--- src/rtl/pcie_block_dispatcher_pkg.sv ---
// Shared types and constants for the PCIe block dispatcher: mesh geometry,
// flit layout, tagging FSM encoding and node-to-coordinate conversion.
package pcie_block_dispatcher_pkg;

   localparam int X              = 2;
   localparam int Y              = 2;
   localparam int DATA_WIDTH     = 256;
   localparam int PCK_NUM        = 3;

   // Coordinate fields keep at least one bit so a 1-wide mesh still has a field.
   localparam int X_SIZE         = (X > 1) ? $clog2(X) : 1;
   localparam int Y_SIZE         = (Y > 1) ? $clog2(Y) : 1;
   localparam int XY_SIZE        = X_SIZE + Y_SIZE;
   localparam int TOTAL_WIDTH    = X_SIZE + Y_SIZE + PCK_NUM + DATA_WIDTH;
   localparam int ROWS_PER_BLOCK = 2 ** PCK_NUM;
   localparam int NODES          = X * Y;
   localparam int NODE_W         = (NODES > 1) ? $clog2(NODES) : 1;

   typedef enum logic [0:0] {
      IDLE   = 1'b0,
      STREAM = 1'b1
   } state_t;

   // Node n sits at column n % X, row n / X; packed as {y, x}.
   function automatic logic [XY_SIZE-1:0] node_to_xy(input logic [NODE_W-1:0] node);
      int unsigned      n;
      logic [X_SIZE-1:0] x;
      logic [Y_SIZE-1:0] y;
      n = 32'(node);
      x = X_SIZE'(n % unsigned'(X));
      y = Y_SIZE'(n / unsigned'(X));
      return {y, x};
   endfunction

endpackage

--- src/rtl/pcie_block_dispatcher_dispatch_fifo.sv ---
// Small synchronous FIFO with a registered head: o_dout only changes when a
// new head is loaded, so it holds its last value once the FIFO drains.
// Simultaneous push and pop while full is accepted.
module dispatch_fifo #(
   parameter int WIDTH = 8,
   parameter int DEPTH = 2
) (
   input  logic             clk,
   input  logic             rst,
   input  logic             i_push,
   input  logic [WIDTH-1:0] i_din,
   input  logic             i_pop,
   output logic [WIDTH-1:0] o_dout,
   output logic             o_full,
   output logic             o_empty
);

   localparam int PW = (DEPTH > 1) ? $clog2(DEPTH) : 1;
   localparam int CW = PW + 1;

   logic [WIDTH-1:0] r_mem [DEPTH];
   logic [PW-1:0]    r_wr_ptr;
   logic [PW-1:0]    r_rd_ptr;
   logic [CW-1:0]    r_count;
   logic [WIDTH-1:0] r_dout;

   logic             w_do_push;
   logic             w_do_pop;
   logic [PW-1:0]    w_rd_next;
   logic [CW-1:0]    w_count_next;
   logic [WIDTH-1:0] w_dout_next;

   assign o_full    = (r_count == CW'(DEPTH));
   assign o_empty   = (r_count == CW'(0));
   assign o_dout    = r_dout;
   assign w_do_pop  = i_pop && !o_empty;
   assign w_do_push = i_push && (!o_full || w_do_pop);
   assign w_rd_next = r_rd_ptr + PW'(1);

   // Occupancy update from the push/pop pair.
   always_comb begin
      w_count_next = r_count;
      case ({w_do_push, w_do_pop})
         2'b10:   w_count_next = r_count + CW'(1);
         2'b01:   w_count_next = r_count - CW'(1);
         default: w_count_next = r_count;
      endcase
   end

   // Next head: the following entry on a pop, the incoming word when it lands in an empty slot.
   always_comb begin
      w_dout_next = r_dout;
      if (w_do_pop && (r_count > CW'(1))) begin
         w_dout_next = r_mem[w_rd_next];
      end else if (w_do_push && ((r_count == CW'(0)) || (w_do_pop && (r_count == CW'(1))))) begin
         w_dout_next = i_din;
      end else begin
         w_dout_next = r_dout;
      end
   end

   // Storage, pointers, occupancy and registered head.
   always_ff @(posedge clk or posedge rst) begin
      if (rst) begin
         for (int i = 0; i < DEPTH; i++) begin
            r_mem[i] <= '0;
         end
         r_wr_ptr <= '0;
         r_rd_ptr <= '0;
         r_count  <= '0;
         r_dout   <= '0;
      end else begin
         if (w_do_push) begin
            r_mem[r_wr_ptr] <= i_din;
            r_wr_ptr        <= r_wr_ptr + PW'(1);
         end
         if (w_do_pop) begin
            r_rd_ptr <= w_rd_next;
         end
         r_count <= w_count_next;
         r_dout  <= w_dout_next;
      end
   end

endmodule

--- src/rtl/pcie_block_dispatcher.sv ---
// Host ingress bridge: tags each 256-bit PCIe row with its row index and a
// per-block destination PE, buffers it and emits it as one NoC flit.
// Blocks of ROWS_PER_BLOCK rows go round-robin to nodes 1..X*Y-1.
// Optional build macro DISPATCH_STATS_EN adds o_blocks_sent / o_stall_cycles.
module pcie_block_dispatcher
   import pcie_block_dispatcher_pkg::*;
#(
   parameter int FIFO_DEPTH = 2
) (
   input  logic                   clk,
   input  logic                   rst,
   input  logic                   i_valid,
   input  logic [DATA_WIDTH-1:0]  i_data,
   output logic                   o_ready,
   output logic                   w_valid_pe,
   output logic [TOTAL_WIDTH-1:0] w_data_pe,
   input  logic                   w_ready_pe,
`ifdef DISPATCH_STATS_EN
   output logic [31:0]            o_blocks_sent,
   output logic [31:0]            o_stall_cycles,
`endif
   output logic                   o_busy
);

   localparam logic [PCK_NUM-1:0] LAST_ROW   = PCK_NUM'(ROWS_PER_BLOCK - 1);
   localparam logic [NODE_W-1:0]  DEST_FIRST = NODE_W'((NODES > 1) ? 1 : 0);
   localparam logic [NODE_W-1:0]  DEST_LAST  = NODE_W'(NODES - 1);

   state_t               r_state;
   state_t               w_state_next;
   logic [PCK_NUM-1:0]   r_row_cnt;
   logic [PCK_NUM-1:0]   w_row_cnt_next;
   logic [NODE_W-1:0]    r_dest;
   logic [NODE_W-1:0]    w_dest_next;
   logic                 r_init;

   logic                 w_full;
   logic                 w_empty;
   logic                 w_pop;
   logic                 w_accept;
   logic [TOTAL_WIDTH-1:0] w_flit;

   assign w_valid_pe = !w_empty;
   assign w_pop      = w_valid_pe && w_ready_pe;
   // A pop in the same cycle frees the slot the incoming row needs.
   assign o_ready    = r_init && (!w_full || w_pop);
   assign w_accept   = i_valid && o_ready;
   assign o_busy     = (r_state == STREAM) || !w_empty;
   assign w_flit     = {i_data, r_row_cnt, node_to_xy(r_dest)};

   // Holds o_ready low until the first clock after reset release.
   always_ff @(posedge clk or posedge rst) begin
      if (rst) begin
         r_init <= 1'b0;
      end else begin
         r_init <= 1'b1;
      end
   end

   // Tagging FSM, row counter and per-block destination registers.
   always_ff @(posedge clk or posedge rst) begin
      if (rst) begin
         r_state   <= IDLE;
         r_row_cnt <= '0;
         r_dest    <= DEST_FIRST;
      end else begin
         r_state   <= w_state_next;
         r_row_cnt <= w_row_cnt_next;
         r_dest    <= w_dest_next;
      end
   end

   // Next state: count rows, and on the last row of a block rotate the destination.
   always_comb begin
      w_state_next   = r_state;
      w_row_cnt_next = r_row_cnt;
      w_dest_next    = r_dest;
      case (r_state)
         IDLE: begin
            if (w_accept) begin
               w_state_next   = STREAM;
               w_row_cnt_next = PCK_NUM'(1);
            end else begin
               w_state_next   = IDLE;
            end
         end
         STREAM: begin
            if (w_accept) begin
               if (r_row_cnt == LAST_ROW) begin
                  w_state_next   = IDLE;
                  w_row_cnt_next = '0;
                  if (NODES == 1) begin
                     w_dest_next = '0;
                  end else if (r_dest == DEST_LAST) begin
                     w_dest_next = DEST_FIRST;
                  end else begin
                     w_dest_next = r_dest + NODE_W'(1);
                  end
               end else begin
                  w_row_cnt_next = r_row_cnt + PCK_NUM'(1);
               end
            end else begin
               w_state_next = STREAM;
            end
         end
         default: begin
            w_state_next   = IDLE;
            w_row_cnt_next = '0;
         end
      endcase
   end

   dispatch_fifo #(
      .WIDTH (TOTAL_WIDTH),
      .DEPTH (FIFO_DEPTH)
   ) u_fifo (
      .clk     (clk),
      .rst     (rst),
      .i_push  (w_accept),
      .i_din   (w_flit),
      .i_pop   (w_ready_pe),
      .o_dout  (w_data_pe),
      .o_full  (w_full),
      .o_empty (w_empty)
   );

`ifdef DISPATCH_STATS_EN
   logic [PCK_NUM-1:0] w_head_pck;
   assign w_head_pck = w_data_pe[XY_SIZE +: PCK_NUM];

   // Counts completed blocks leaving the node and cycles the NoC back-pressures a valid flit.
   always_ff @(posedge clk or posedge rst) begin
      if (rst) begin
         o_blocks_sent  <= 32'd0;
         o_stall_cycles <= 32'd0;
      end else begin
         if (w_pop && (w_head_pck == LAST_ROW)) begin
            o_blocks_sent <= o_blocks_sent + 32'd1;
         end
         if (w_valid_pe && !w_ready_pe) begin
            o_stall_cycles <= o_stall_cycles + 32'd1;
         end
      end
   end
`endif

endmodule
--- config.mk ---
export PLATFORM = asap7
export DESIGN_NAME = pcie_block_dispatcher
export DESIGN_NICKNAME = d
export VERILOG_FILES = /design/src/rtl/pcie_block_dispatcher_pkg.sv /design/src/rtl/pcie_block_dispatcher_dispatch_fifo.sv /design/src/rtl/pcie_block_dispatcher.sv
export SDC_FILE = /design/constraint.sdc
export NUM_CORES = 2
export LEC_CHECK = 0
export CAP_MARGIN = 10
export CELL_PAD_IN_SITES_DETAIL_PLACEMENT = 0
export CELL_PAD_IN_SITES_GLOBAL_PLACEMENT = 1
export CORE_AREA = 1 1 34.4 34.6
export CORNER = TC
export CTS_CLUSTER_SIZE = 10
export DETAILED_ROUTE_END_ITERATION = 10
export DIE_AREA = 0 0 35.4 35.6
export DONT_BUFFER_PORTS = 1
export PLACE_DENSITY_LB_ADDON = 0.25
export SLEW_MARGIN = 10
export SYNTH_ARGS = -nofsm -noshare
export SYNTH_HDL_FRONTEND = slang
export SYNTH_HIERARCHICAL = 1
export SYNTH_MINIMUM_KEEP_SIZE = 0
export SYNTH_SLANG_ARGS = --single-unit
--- constraint.sdc ---
# times in ps, capacitances in fF
create_clock -name clk -period 2740 [get_ports clk]
set_clock_uncertainty 20 [all_clocks]
set_input_delay 137 -clock clk [delete_from_list [all_inputs] [get_ports clk]]
set_output_delay 137 -clock clk [all_outputs]
set_load 0.5 [all_outputs]
==> reports/qor_table.md <==
| Item | Reported |
|:---|:---|
| Ys async rst share | 1.00 |
| Count of TritonRoute iterations in the first routing pass | 4 |
| Yosys warning total | 33 |
| Internal power component | 0.00118 W |
| Critical path capture point type | flop |
| Detailed router's first-iteration violation count | 973 |
| Transition at the pin with the smallest max-transition slack | 299 ps |
| I/O pin count | 524 |
| P_sw | 0.000555 W |
| Synthesized netlist cell count | 3760 |
| Total CTS buffers | 89 |
| R2R Path End | u_fifo/r_mem[241]$_DFFE_PP0P_ |
| Final Routed Wirelength | 12800 um |
| R2r setup slk | 2033 ps |
| IR Drop Worst-Case VDD | 1.11 mV |
| Global placement routability congestion | 0.562 |
| Synth area leader | DFFASRHQNx1 |
| # setup viols final | 0 |
| Status | complete, no violations |
| Height of the chip | 35.6 um |
| Crit Path Max Fanout | 114 |
| Worst slack at placement | 2018 ps |
| Vias in the first global route | 32000 |
| Flop and latch count out of synthesis | 794 |
| Sequential area share after synthesis | 0.534 |
| Required time at the worst-slack endpoint | 2814 ps |
| Via-to-Cell Ratio | 7.90 |
| Sum of negative setup slack | 0 ps |
| Crit path kind | flop to flop |
| Leakage dissipation | 401 nW |
| Type of the most critical hold path | input port to async pin |
| Depth of the CTS H-tree | 3 |
| Final design utilization | 0.553 |
| Effective utilization at floorplan | 0.504 |
| Proportion of power drawn by flip-flops and latches | 0.414 |
| Switching part of the total | 0.321 |
| Crit path setup slack, layout | 2033 ps |
| Final Non-Filler Cells | 4713 |
| Count of placed standard cells including taps | 4606 |
| Unrepaired setup endpoints after global routing | false |
| Final critical-path share of the clock period | 0.258 |
| Clock input transition at the sequential cells of the worst setup and hold paths | 12 ps |
| Commonest cells after routing, fill and taps aside | INVx1 (795), TIEHIx1 (795), DFFASRHQNx1 (794) |
| Antenna cells | 0 |
| Proportion of power drawn by combinational gates | 0.379 |
| Die outline area | 1260 sq um |
| DPL Wire Length | 7570 um |
| Detailed-routed wire length on M4 | 1760 um |
| Chip width | 35.4 um |
| Ratio of cells with drive above 1 in the final layout | 0.275 |
| Antenna-violating nets left | 0 |
| Reg-to-reg startpoint | u_fifo/r_count[1]$_DFFE_PP0P_ |
| Largest net degree at the start of global routing | 166 |
| Most area-consuming cells after synthesis | DFFASRHQNx1 (53%), OA21x2 (14%), NAND2x1 (8.2%) |
| Hold violation total from the final report | 0 |
| Area Growth Syn to Fin | 9.64% |
| Maximum number of buffers from clock root to sink | 3 |
| Clk root buf | BUFx8 |
| Overall Global Routing Usage | 0.118 |
| Fillcell total | 5702 |
| Max capacitance violation total | 0 |
| Number of vias after detailed routing | 37200 |
| Post-layout minimum cycle time | 707 ps |
| Number of cell instances on the worst register-to-register path | 10 |
| Later-pin clock latency in the skew report | 107 ps |
| Input/output buffers | 0 |
| Synth unique cells | 34 |
| Total power density per cell area | 2800 nW/um^2 |
| Number of clock sinks | 794 |
| Data arrival time of the critical path | 781 ps |
| Wire length on M3 | 5670 um |
| Overflow after GRT | 0 |
| Final max-slew violation count | 0 |
| CP Launch Type | flop |
| Cell Area, Synth | 563 sq um |
| Share of Yosys cell area claimed by the top area cell type | 0.534 |
| Number of remaining DRC errors | 0 |
| Wl on M2 | 4650 um |
| Row count | 124 |
| Mapped Avg Cell Area | 0.150 sq um |
| Global-route wire length before repair | 18900 um |
| Clock network fraction of design power | 0.208 |
| Most common flop cell mapped by yosys | DFFASRHQNx1 |
| Normalized max-slew margin | 0.0645 |
| Number of nets in the layout | 4656 |
| TritonCTS clock tree | built |
| Timing-limited maximum frequency | 1410 MHz |
| Core region area | 1120 sq um |
| Post-DR wirelength/cell | 2.71 um |
[cells by family (layout without fill, tap and decap cells)]
kind of cell | Yosys count | in the layout | share of synthesized area
flops | 794 | 794 | 0.534
compound gates | 1061 | 1061 | 0.227
simple gates | 808 | 808 | 0.126
buf+inv | 1091 | 940 | 0.111
xor+xnor | 4 | 4 | 0.00116
other cells | 2 | 795 | 0.000155
[through the flow]
step	power, W	hold slack, ps	cell area (sq um)
detailed placement	0.00137	47.6	584
global placement	0.00136	48.0	584
global route	0.00179	4.01	618
CTS	0.00173	5.09	614
finish	0.00173	9.30	618
floorplan	0.00134	42.3	598
[power by group through the flow]
stage	clock, W	sequential, W	combinational, W
after floorplan	0	0.000728	0.000609
after global placement	0	0.000720	0.000644
after detailed placement	0	0.000720	0.000648
after CTS	0.000362	0.000716	0.000650
after global routing	0.000374	0.000725	0.000690
final	0.000360	0.000716	0.000655
[area by class of cell]
class,count,area (sq um),share of cell area
flip-flops and latches,794,301,0.487
multi-input cells,1873,199,0.323
inverters,799,35.0,0.0567
tie cells,795,34.8,0.0563
clock buffers,92,28.2,0.0457
well taps,311,9.07,0.0147
repair buffers,44,8.38,0.0136
clock inverters,5,1.68,0.00271
[synth_stat cells, types with 2 or more instances]
cell type,count
BUFx2,150
XOR2x2,2
AO21x1,2
NAND2x1,526
OA222x2,260
BUFx3,57
DFFASRHQNx1,794
INVx2,3
BUFx6f,46
OA21x2,790
INVx1,796
BUFx4f,35
AO31x2,2
TIEHIx1,2
OR5x1,3
OR3x1,264
OA22x2,2
OR4x1,3
BUFx12f,4
NOR2x1,5
[state kept, by name (all words and copies together), names as in the netlist]
register	flops
r_dest	2
r_init	1
r_row_cnt	3
r_state	1
u_fifo/o_dout	261
u_fifo/r_count	2
u_fifo/r_mem	522
u_fifo/r_rd_ptr	1
u_fifo/r_wr_ptr	1
[worst max path at each step]
stage          slack, ps                     startpoint  depth (start not counted)                             to
6_report            2033  u_fifo/r_count[1]$_DFFE_PP0P_                         10  u_fifo/r_mem[241]$_DFFE_PP0P_
5_1_grt             2006  u_fifo/r_count[1]$_DFFE_PP0P_                         10  u_fifo/r_mem[240]$_DFFE_PP0P_
2_1_floorplan        375                            rst                          1   u_fifo/o_dout[0]$_DFFE_PP0P_
3_3_place_gp        2015                     w_ready_pe                          9   u_fifo/r_mem[22]$_DFFE_PP0P_
3_5_place_dp        2018                     w_ready_pe                          9  u_fifo/r_mem[242]$_DFFE_PP0P_
4_1_cts             2035  u_fifo/r_count[1]$_DFFE_PP0P_                         10  u_fifo/r_mem[240]$_DFFE_PP0P_
[timing repair]
item / in CTS / in global routing
gates resized for setup: 0 / 0
endpoints found under the hold margin: 1 / 0
endpoints found under the setup margin: 0 / 0
setup buffers: 0 / 0
hold buffers: 1 / 0
[critical path, cell delays in order, from the launching register on]
cell,delay [ps]
DFFASRHQNx1,78
INVx2,32
AND2x2,25
OA21x2,38
NOR2x1,47
INVx2,20
AO31x2,67
NOR2x2,74
BUFx6f,68
BUFx3,106
OA21x2,57
[layer usage]
layer	global-route usage	vias to the layer above	share of wire
M1	-	12800	-
M2	0.283	21200	0.36
M3	0.216	2732	0.44
M4	0.0523	498	0.14
M5	0.0368	3	0.053
M6	0	0	0.00055
M7	0	-	0
Note: power is estimated with default switching activity, not from simulation.
